$ cat config.mk
export PLATFORM = ihp-sg13g2
export DESIGN_NAME = if_stage_flat
export DESIGN_NICKNAME = d
export VERILOG_FILES = /design/src/rtl/if_stage_if.sv /design/src/rtl/if_stage.sv /design/src/flat_wrapper.sv
export SDC_FILE = /design/constraint.sdc
export NUM_CORES = 1
export LEC_CHECK = 0
export ABC_AREA = 1
export BUFFER_PORTS_ARGS = -buffer_cell sg13g2_buf_2
export CAP_MARGIN = 20
export CORE_ASPECT_RATIO = 2
export CORE_MARGIN = 20
export CORE_UTILIZATION = 50
export CTS_BUF_LIST = sg13g2_buf_8
export CTS_CLUSTER_DIAMETER = 100
export DETAILED_ROUTE_END_ITERATION = 10
export GPL_TIMING_DRIVEN = 1
export PLACE_DENSITY = 0.79
export SYNTH_ARGS = -nofsm -noshare
export SYNTH_HDL_FRONTEND = slang
export SYNTH_SLANG_ARGS = --single-unit
$ cat constraint.sdc
create_clock -name clk -period 5.7 [get_ports clk]
set_input_delay 1.14 -clock clk [delete_from_list [all_inputs] [get_ports clk]]
set_output_delay 1.14 -clock clk [all_outputs]
set_load 0.02 [all_outputs]
$ cat src/rtl/if_stage_if.sv
// if_stage_if: groups the instruction-memory fetch bus, the execute redirect
// and the decode-side output slot of the fetch stage into one bundle.
// "master" is the fetch stage's view and "slave" is the surrounding
// memory/execute/decode environment.
interface if_stage_if;
    logic        imem_req_valid;
    logic        imem_req_ready;
    logic [63:0] imem_req_addr;
    logic        imem_resp_valid;
    logic [31:0] imem_resp_data;
    logic        redirect_valid;
    logic [63:0] redirect_target;
    logic        id_ready;
    logic        inst_valid;
    logic [31:0] inst;
    logic [63:0] inst_addr;
    logic        inst_misalign;

    modport master (
        output imem_req_valid,
        output imem_req_addr,
        input  imem_req_ready,
        input  imem_resp_valid,
        input  imem_resp_data,
        input  redirect_valid,
        input  redirect_target,
        input  id_ready,
        output inst_valid,
        output inst,
        output inst_addr,
        output inst_misalign
    );

    modport slave (
        input  imem_req_valid,
        input  imem_req_addr,
        output imem_req_ready,
        output imem_resp_valid,
        output imem_resp_data,
        output redirect_valid,
        output redirect_target,
        output id_ready,
        input  inst_valid,
        input  inst,
        input  inst_addr,
        input  inst_misalign
    );
endinterface

$ cat src/rtl/if_stage.sv
// if_stage: instruction-fetch stage. Owns the PC, keeps at most one fetch in
// flight, and hands fetched words to decode through a single-entry output
// slot. Execute redirects flush the slot and kill any fetch in flight.
// Optional macro IF_MISALIGN_CHK_EN: a redirect to a target that is not
// 4-byte aligned parks the stage in HALT and presents a NOP flagged with
// inst_misalign until an aligned redirect arrives. Without the macro the low
// two target bits are forced to zero and HALT is unreachable.
module if_stage #(
    parameter logic [63:0] RESET_PC = 64'h0000_0000_8000_0000
) (
    input  logic       clk,
    input  logic       rst,
    if_stage_if.master bus
);

    typedef enum logic [1:0] {
        S_REQ  = 2'd0,
        S_WAIT = 2'd1,
        S_HALT = 2'd2
    } state_t;

    localparam logic [31:0] NOP_INST = 32'h0000_0013;

    state_t      r_state;
    state_t      w_stateNext;
    logic [63:0] r_pc;
    logic        r_kill;
    logic        r_haltPend;
    logic        r_instValid;
    logic [31:0] r_inst;
    logic [63:0] r_instAddr;
    logic        r_instMisalign;

    logic        w_slotFree;
    logic        w_reqValid;
    logic        w_fire;
    logic        w_load;
    logic        w_haltLoad;
    logic        w_haltExit;
    logic        w_mis;
    logic [63:0] w_target;

`ifdef IF_MISALIGN_CHK_EN
    assign w_target = bus.redirect_target;
    assign w_mis    = |bus.redirect_target[1:0];
`else
    assign w_target = bus.redirect_target & ~64'h3;
    assign w_mis    = 1'b0;
`endif

    assign w_slotFree = !r_instValid || bus.id_ready;
    assign w_fire     = w_reqValid && bus.imem_req_ready;
    assign w_load     = (r_state == S_WAIT) && bus.imem_resp_valid &&
                        !r_kill && !bus.redirect_valid;
    assign w_haltLoad = (w_stateNext == S_HALT) &&
                        ((r_state != S_HALT) || bus.redirect_valid);
    assign w_haltExit = (r_state == S_HALT) && (w_stateNext == S_REQ);

    assign bus.imem_req_valid = w_reqValid;
    assign bus.imem_req_addr  = r_pc;
    assign bus.inst_valid     = r_instValid;
    assign bus.inst           = r_inst;
    assign bus.inst_addr      = r_instAddr;
`ifdef IF_MISALIGN_CHK_EN
    assign bus.inst_misalign  = r_instMisalign;
`else
    assign bus.inst_misalign  = 1'b0;
`endif

    // State register: advance the fetch FSM, returning to REQ on reset.
    always_ff @(posedge clk) begin
        if (rst) begin
            r_state <= S_REQ;
        end else begin
            r_state <= w_stateNext;
        end
    end

    // Next state: redirects win; a misaligned target lands in HALT, either
    // immediately or once the single outstanding response has been absorbed.
    always_comb begin
        w_stateNext = r_state;
        case (r_state)
            S_REQ: begin
                if (bus.redirect_valid) begin
                    w_stateNext = w_mis ? S_HALT : S_REQ;
                end else if (w_fire) begin
                    w_stateNext = S_WAIT;
                end
            end
            S_WAIT: begin
                if (bus.redirect_valid) begin
                    if (bus.imem_resp_valid) begin
                        w_stateNext = w_mis ? S_HALT : S_REQ;
                    end
                end else if (bus.imem_resp_valid) begin
                    w_stateNext = (r_kill && r_haltPend) ? S_HALT : S_REQ;
                end
            end
            S_HALT: begin
                if (bus.redirect_valid && !w_mis) begin
                    w_stateNext = S_REQ;
                end
            end
            default: w_stateNext = S_REQ;
        endcase
    end

    // Outputs: request only from REQ, into a free slot, never during a
    // redirect or while reset is held.
    always_comb begin
        w_reqValid = 1'b0;
        if ((r_state == S_REQ) && w_slotFree && !bus.redirect_valid && !rst) begin
            w_reqValid = 1'b1;
        end
    end

    // Datapath: PC, kill tracking and the decode output slot.
    always_ff @(posedge clk) begin
        if (rst) begin
            r_pc           <= RESET_PC;
            r_kill         <= 1'b0;
            r_haltPend     <= 1'b0;
            r_instValid    <= 1'b0;
            r_inst         <= 32'h0;
            r_instAddr     <= 64'h0;
            r_instMisalign <= 1'b0;
        end else begin
            if (bus.redirect_valid) begin
                r_pc <= w_target;
            end else if (w_load) begin
                r_pc <= r_pc + 64'd4;
            end

            if (bus.redirect_valid && (r_state == S_WAIT) && !bus.imem_resp_valid) begin
                r_kill     <= 1'b1;
                r_haltPend <= w_mis;
            end else if ((r_state == S_WAIT) && bus.imem_resp_valid) begin
                r_kill     <= 1'b0;
                r_haltPend <= 1'b0;
            end

            if (w_haltLoad) begin
                r_instValid    <= 1'b1;
                r_inst         <= NOP_INST;
                r_instAddr     <= bus.redirect_valid ? w_target : r_pc;
                r_instMisalign <= 1'b1;
            end else if (bus.redirect_valid) begin
                r_instValid <= 1'b0;
                if (w_haltExit) begin
                    r_instMisalign <= 1'b0;
                end
            end else if (w_load) begin
                r_instValid <= 1'b1;
                r_inst      <= bus.imem_resp_data;
                r_instAddr  <= r_pc;
            end else if (bus.id_ready) begin
                r_instValid <= 1'b0;
            end
        end
    end

endmodule

$ cat src/flat_wrapper.sv
// flat-port wrapper written by rule: the top's interface ports become plain ports
module if_stage_flat 
#(
    parameter logic [63:0] RESET_PC = 64'h0000_0000_8000_0000
)
  (clk, rst, bus_imem_req_valid, bus_imem_req_addr, bus_imem_req_ready, bus_imem_resp_valid, bus_imem_resp_data, bus_redirect_valid, bus_redirect_target, bus_id_ready, bus_inst_valid, bus_inst, bus_inst_addr, bus_inst_misalign);
  if_stage_if bus_i ();
  input  logic clk;
  input  logic rst;
  output wire logic [$bits(bus_i.imem_req_valid)-1:0] bus_imem_req_valid;
  output wire logic [$bits(bus_i.imem_req_addr)-1:0] bus_imem_req_addr;
  input wire logic [$bits(bus_i.imem_req_ready)-1:0] bus_imem_req_ready;
  input wire logic [$bits(bus_i.imem_resp_valid)-1:0] bus_imem_resp_valid;
  input wire logic [$bits(bus_i.imem_resp_data)-1:0] bus_imem_resp_data;
  input wire logic [$bits(bus_i.redirect_valid)-1:0] bus_redirect_valid;
  input wire logic [$bits(bus_i.redirect_target)-1:0] bus_redirect_target;
  input wire logic [$bits(bus_i.id_ready)-1:0] bus_id_ready;
  output wire logic [$bits(bus_i.inst_valid)-1:0] bus_inst_valid;
  output wire logic [$bits(bus_i.inst)-1:0] bus_inst;
  output wire logic [$bits(bus_i.inst_addr)-1:0] bus_inst_addr;
  output wire logic [$bits(bus_i.inst_misalign)-1:0] bus_inst_misalign;
  assign bus_imem_req_valid = bus_i.imem_req_valid;
  assign bus_imem_req_addr = bus_i.imem_req_addr;
  assign bus_i.imem_req_ready = bus_imem_req_ready;
  assign bus_i.imem_resp_valid = bus_imem_resp_valid;
  assign bus_i.imem_resp_data = bus_imem_resp_data;
  assign bus_i.redirect_valid = bus_redirect_valid;
  assign bus_i.redirect_target = bus_redirect_target;
  assign bus_i.id_ready = bus_id_ready;
  assign bus_inst_valid = bus_i.inst_valid;
  assign bus_inst = bus_i.inst;
  assign bus_inst_addr = bus_i.inst_addr;
  assign bus_inst_misalign = bus_i.inst_misalign;
  if_stage #(.RESET_PC(RESET_PC)) u_core (.clk(clk), .rst(rst), .bus(bus_i));
endmodule
==> run_results.csv, run 1 <==
group,metric,value,unit
clock_network,postCtsSetupRepairBufs,0,
power,power_frac_seq,58.0,%
drt,vias,7939,
critical_path,cp_num_buf_inv,1,
synthesis,synth_seq_cells,160,
timing,setup-violations-final,0,
drt,ant_nets,0,
finish,area_growth,33.1,%
timing,finalCriticalPeriod,3550,ps
synthesis,synthCells,957,
power,pwr-share-comb,6.4,%
critical_path,crit_chain,"nand2_2, nor3_2, nand4_1, nor3_2, nand4_1, nor3_2, nand4_1, inv_2, nand2_2, nor3_2, nand2_2, nor2_2, nand2_2, nor2_2, nand4_1, nor3_2, nand4_1, nand2_1, nand2_1, nor2_1, nor2_1",
global_routing,grt_overflow_total,0,
clock_network,cts.clk_slew.worst_paths,30,ps
timing,max_freq,282,MHz
outcome,status,"finished with violations",
floorplan,num_rows,62,
finish,utilization,68.6,%
global_routing,grtUsageTotal,10.9,%
timing,setup_tns,0,ps
timing,maxSlewViolCount,0,
placement,port_buffers,257,
critical_path,slowest_delay,320,ps
synthesis,yosysWarnings,1,
critical_path,endpoint_kind,"register",
drt,drc_errors,0,
floorplan,core_area,28000,µm²
global_routing,grt_start_max_net_pins,17,
clock_network,htreeDepth,5,
critical_path,crit_type,"register to register",
power,p_sw_share,17.4,%
finish,layout-drive-gt1-share,22.2,%
power,power_switching,476,µW
clock_network,clock_path_buffers,3,
placement,place_hpwl,29.4,mm
clock_network,cts_tree,"built",
job,cap_viol_max_count,0,
critical_path,crit_fanout,6,
timing,hold_viol_final,0,
drt,drtIter0Drc,457,
finish,antennaDiodeCount,0,
critical_path,timing.critical_path.required,5880,ps
floorplan,dieArea,44900,µm²
synthesis,synth.yosys.seq_area_share,54.3,%
timing,rsz0062_at_grt,"false",
timing,fin_crit_sh,62.2,%
clock_network,cts_sinks,160,
floorplan,dieHeight,280,µm
min_path,hold_path_class,"register to register",
power,internal_power,2.25,mW
floorplan,ioPinCount,265,
power,peakVddDrop,3.94,mV
floorplan,start_util,51.5,%
global_routing,first_global_vias,7842,
drt,wl_per_cell,25.4,µm
clock_network,cts_buffers,49,
power,power_density,142,nW/µm²
timing,slew_headroom,77.5,%
drt,routed_via_density,5.51,
synthesis,syn-cell-area,14400,µm²
synthesis,synth.distinct_cells,27,
finish,finalNetCount,1546,
clock_network,post_cts_resized,0,
clock_network,clk_latency,310,ps
timing,fin_skew,8.69,ps
power,p_leak,651,nW
power,p_total,2.73,mW
clock_network,hold_buffers,0,
floorplan,tap-cell-count,0,
critical_path,arrival,3730,ps
outcome,violations,"fanout limit",
critical_path,critPathSlowestCell,"nand4_1",
critical_path,start_kind,"register",
timing,worst-slew-pin-transition,564,ps
timing,drv_fanout,1,
drt,first_pass_iters,4,
floorplan,die_w,160,µm
synthesis,syn_avg_cell_area,15.1,µm²
global_routing,grt_pass1_wl,55.2,mm
timing,timing.final.ws_setup,2150,ps
drt,wirelength,36.6,mm
clock_network,cts_root_buf,"buf_8",
critical_path,cp_top_family,"simple AND/OR/NAND/NOR gates",
placement,dp_slack,2180,ps
power,clockPowerShare,35.6,%
synthesis,synth-main-ff-cell,"dfrbpq_1",
global_routing,antenna_found_initial,0,
placement,globalplace.congestion,0.593,
[state kept, by name (all words and copies together) (netlist names)]
signal	flops
u_core.bus.inst_valid	1
u_core.r_state	2
u_core.bus.imem_req_addr	62
u_core.bus.inst	32
u_core.bus.inst_addr	62
u_core.r_kill	1
[per-stage QoR]
stage | cell area [µm²] | hold slack [ps] | std cells
6_report | 19200 | 271 | 1442
5_1_grt | 19200 | 296 | 1442
4_1_cts | 19200 | 272 | 1442
3_5_place_dp | 18100 | 263 | 1393
3_3_place_gp | 18100 | 252 | 1393
2_1_floorplan | 15600 | 246 | 1120
[placed cells by master (no fill, tap or decap), drive strengths merged]
cell,n
buf,390
a21oi,160
dfrbpq,160
tiehi,160
inv,135
o21ai,108
nand2,91
nor2,56
a22oi,50
nand3,50
nor3,29
nand4,14
nand2b,9
nor2b,8
nand3b,6
tielo,5
xnor2,3
nor4,2
a21o,2
a221oi,2
xor2,1
and2,1
[worst register-to-register path, stage delays in order (launching register included)]
cell and delay (ps):
dfrbpq_1 220, nand2_2 100, nor3_2 180, nand4_1 280, nor3_2 140, nand4_1 260
nor3_2 160, nand4_1 310, inv_2 80, nand2_2 90, nor3_2 160, nand2_2 100
nor2_2 110, nand2_2 80, nor2_2 130, nand4_1 320, nor3_2 260, nand4_1 240
nand2_1 70, nand2_1 60, nor2_1 60, nor2_1 40
[power groups by stage]
stage	Sequential (mW)	Clock, mW	Combinational (mW)
after floorplan	1.61	0	0.0776
after global placement	1.60	0	0.169
after global routing	1.59	1.03	0.192
after detailed placement	1.60	0	0.171
after CTS	1.58	0.978	0.172
final	1.58	0.972	0.174
[cells in the mapped netlist (8+ instances only)]
| master | n | area [µm²] |
|---|---|---|
| a21oi_1 | 160 | 1450 |
| dfrbpq_1 | 160 | 7840 |
| inv_1 | 133 | 724 |
| o21ai_1 | 108 | 980 |
| nand2_1 | 87 | 631 |
| buf_1 | 67 | 486 |
| nor2_1 | 54 | 392 |
| a22oi_1 | 50 | 542 |
| nand3_1 | 50 | 454 |
| nor3_1 | 23 | 209 |
| nand4_1 | 14 | 152 |
| nand2b_1 | 9 | 81.6 |
| nor2b_1 | 8 | 72.6 |
[final timing paths]
kind	startpoint	end	slack, ps	depth (start not counted)
hold / removal	u_core.r_state[0]	u_core.r_state[1]	270	1
setup reg to reg	u_core.bus.imem_req_addr[2]	u_core.bus.imem_req_addr[60]	2150	21
hold reg to reg	u_core.r_state[0]	u_core.r_state[1]	270	1
setup / recovery	u_core.bus.imem_req_addr[2]	u_core.bus.imem_req_addr[60]	2150	21
[logic make-up (layout without fill, tap and decap cells)]
family | count (synthesis) | after routing | share of synthesized area, %
compound gates | 322 | 322 | 21.0
simple gates | 266 | 266 | 15.7
buf+inv | 203 | 525 | 8.55
flops | 160 | 160 | 54.3
xor+xnor | 4 | 4 | 0.402
other cells | 2 | 165 | 0.101
[metal layers]
| metal | global-route usage [%] | vias to the layer above | share of wire [%] | wire [µm] |
|---|---|---|---|---|
| Metal1 | - | 4165 | - | - |
| Metal2 | 28.7 | 3578 | 53 | 19300 |
| Metal3 | 16.6 | 190 | 45 | 16300 |
| Metal4 | 0 | 6 | 2.7 | 1000 |
| Metal5 | 0 | - | 0.068 | 25 |
[cell type report]
type	count	area, µm²
flip-flops and latches	160	7840
tie cells	165	1200
fillers	1425	8790
repair buffers	341	2940
clock buffers	49	1160
multi-input cells	592	5350
inverters	135	738
Power figures use the tool's default switching activity.
==> run 2, diff against run 1 <==
ABC_AREA = 0   (was 1)
clock period = 3.5 ns   (was 5.7 ns; I/O delays follow)
==> run 2 against run 1 <==
  * The run still ends with fanout limit unresolved
  * Setup slack got worse by 870 ps
  * Synthesized cell count decreased by 6.3%
  * Synthesized area decreased by 0.16%
  * Worst hold slack got worse by 5.8 ps
==> run_results.csv, run 2 <==
group,metric,value,unit
clock_network,post_cts_resized,0,
critical_path,critPathSlowestCell,"nor4_1",
synthesis,synth.top_cell.area_share,54.4,%
critical_path,slowest_delay,280,ps
power,p_leak,650,nW
clock_network,hold_buffers,0,
critical_path,reg2reg_from,"u_core.bus.imem_req_addr[16]",
outcome,violations,"fanout limit",
critical_path,crit_type,"input pin to output port",
global_routing,grtUsageTotal,10.5,%
floorplan,dieArea,44800,µm²
timing,setup-violations-final,0,
synthesis,yosysWarnings,1,
synthesis,synth_area_leaders,"dfrbpq_1, nand2_1, a21oi_1",
drt,routed-wl-metal3,15.2,mm
critical_path,start_kind,"input pin",
synthesis,synth.distinct_cells,31,
timing,fin_crit_sh,63.4,%
global_routing,grt_overflow_total,0,
drt,wl_per_cell,25.7,µm
synthesis,syn_avg_cell_area,16.1,µm²
synthesis,synth_seq_cells,160,
job,cap_viol_max_count,0,
timing,finalCriticalPeriod,2220,ps
drt,drc_errors,0,
drt,wirelength,35.2,mm
timing,slew_headroom,83.2,%
drt,first_pass_iters,5,
finish,area_growth,32.2,%
timing,hold_viol_final,0,
critical_path,endpoint,"bus_imem_req_valid",
timing,drv_fanout,1,
drt,metal4_length,968,µm
timing,rsz0062_at_grt,"false",
synthesis,synth.yosys.seq_area_share,54.4,%
clock_network,cts_buffers,49,
synthesis,post-synth-top-count-cell,"nand2_1",
finish,fillers,1458,
synthesis,syn-cell-area,14400,µm²
clock_network,cts_sinks,160,
timing,worst-slew-pin-transition,422,ps
synthesis,synth_top_area_cell,"dfrbpq_1",
floorplan,start_util,51.5,%
synthesis,synth_common_cells,"nand2_1, dfrbpq_1, a21oi_1, buf_1, xor2_1",
outcome,status,"finished with violations",
synthesis,synthCells,897,
critical_path,regToRegEndpoint,"u_core.bus.imem_req_addr[51]",
finish,antennaDiodeCount,0,
critical_path,crit_fanout,8,
critical_path,r2r_cells,7,
placement,place_hpwl,28.5,mm
timing,max_freq,451,MHz
clock_network,postCtsSetupRepairBufs,0,
critical_path,reg2reg_slack,1510,ps
clock_network,cts_root_buf,"buf_8",
global_routing,antenna_found_initial,0,
finish,finalNetCount,1475,
floorplan,dieHeight,280,µm
clock_network,clk_latency,310,ps
critical_path,cp-startpoint,"rst",
clock_network,cts.clk_slew.worst_paths,20,ps
drt,ant_nets,0,
floorplan,die_w,160,µm
clock_network,htreeDepth,5,
global_routing,grt_pass1_wl,52.8,mm
clock_network,cts_tree,"built",
global_routing,first_global_vias,7353,
clock_network,clock_path_buffers,3,
placement,dpl.cell_count,1322,
finish,final_cells,1371,
floorplan,num_rows,62,
critical_path,cp_common_cell,"buf_2",
finish,layout_commonest_cell,"buf_2",
timing,setup_tns,0,ps
timing,fin_skew,9.71,ps
drt,routed_via_density,5.52,
drt,vias,7566,
timing,maxSlewViolCount,0,
critical_path,timing.critical_path.required,2800,ps
critical_path,crit_chain,"buf_2, inv_1, nand2_1, nor4_1, buf_2",
finish,utilization,68.0,%
finish,layout-drive-gt1-share,22.5,%
synthesis,synth-main-ff-cell,"dfrbpq_1",
floorplan,tap-cell-count,0,
floorplan,core_area,28000,µm²
finish,mostFrequentLayoutCells,"buf_2, nand2_1, dfrbpq_1, tiehi, a21oi_1",
placement,globalplace.congestion,0.576,
drt,routedLengthmetal2,19.1,mm
power,peakVddDrop,4.09,mV
floorplan,ioPinCount,265,
critical_path,endpoint_kind,"output port",
drt,drtIter0Drc,476,
power,power_density,230,nW/µm²
placement,port_buffers,257,
global_routing,grt_start_max_net_pins,17,
critical_path,arrival,1520,ps
min_path,hold_path_class,"register to register",
run 2: power breakdown:
| group | internal (mW) | switching, mW |
|---|---|---|
| Clock | 1.02 | 0.548 |
| Sequential | 2.53 | 0.0477 |
| Combinational | 0.0921 | 0.145 |
run 2: worst min path at each step:
stage | depth (start not counted) | start | slack (ps) | end
after floorplan | 1 | u_core.r_state[0] | 250 | u_core.r_state[1]
after global placement | 1 | u_core.r_state[0] | 250 | u_core.r_state[1]
after detailed placement | 1 | u_core.r_state[0] | 260 | u_core.r_state[1]
after CTS | 1 | u_core.r_state[0] | 270 | u_core.r_state[1]
after global routing | 1 | u_core.r_state[0] | 290 | u_core.r_state[1]
final | 1 | u_core.r_state[0] | 270 | u_core.r_state[1]
run 2: stage by stage:
step | hold slack [ps] | power [mW] | setup slack (ps) | cell area [µm²]
2_1_floorplan | 246 | 2.72 | 1380 | 15600
3_3_place_gp | 251 | 2.83 | 1060 | 17900
3_5_place_dp | 260 | 2.83 | 1040 | 17900
4_1_cts | 268 | 4.40 | 1230 | 19000
5_1_grt | 285 | 4.52 | 1160 | 19000
6_report | 265 | 4.39 | 1280 | 19000
run 2: cell families (layout without fill, tap and decap cells):
group	count (synthesis)	after routing	share of synthesized area, %
xor+xnor	53	53	5.34
simple gates	381	381	21.9
other cells	2	165	0.101
mux	1	1	0.126
compound gates	204	204	13.0
flops	160	160	54.4
buf+inv	96	407	5.16
run 2: area by class of cell:
class                   instances  area [µm²]  share of cell area, %
inverters                      14        76.2                  0.400
clock buffers                  49        1160                   6.07
tie cells                     165        1200                   6.29
multi-input cells             639        5820                   30.5
flip-flops and latches        160        7840                   41.2
repair buffers                344        2960                   15.6
run 2: per-layer routing:
metal	part of all wire, %	vias to the layer above	track usage, %
Metal1	-	3938	-
Metal2	54	3453	28.2
Metal3	43	175	15.3
Metal4	2.7	0	0
Metal5	0	-	0
run 2: worst max-delay path: cells and delay by family:
family | cells | cell delay (ps)
buffers and inverters | 3 | 400
AND/OR/NAND/NOR | 2 | 410
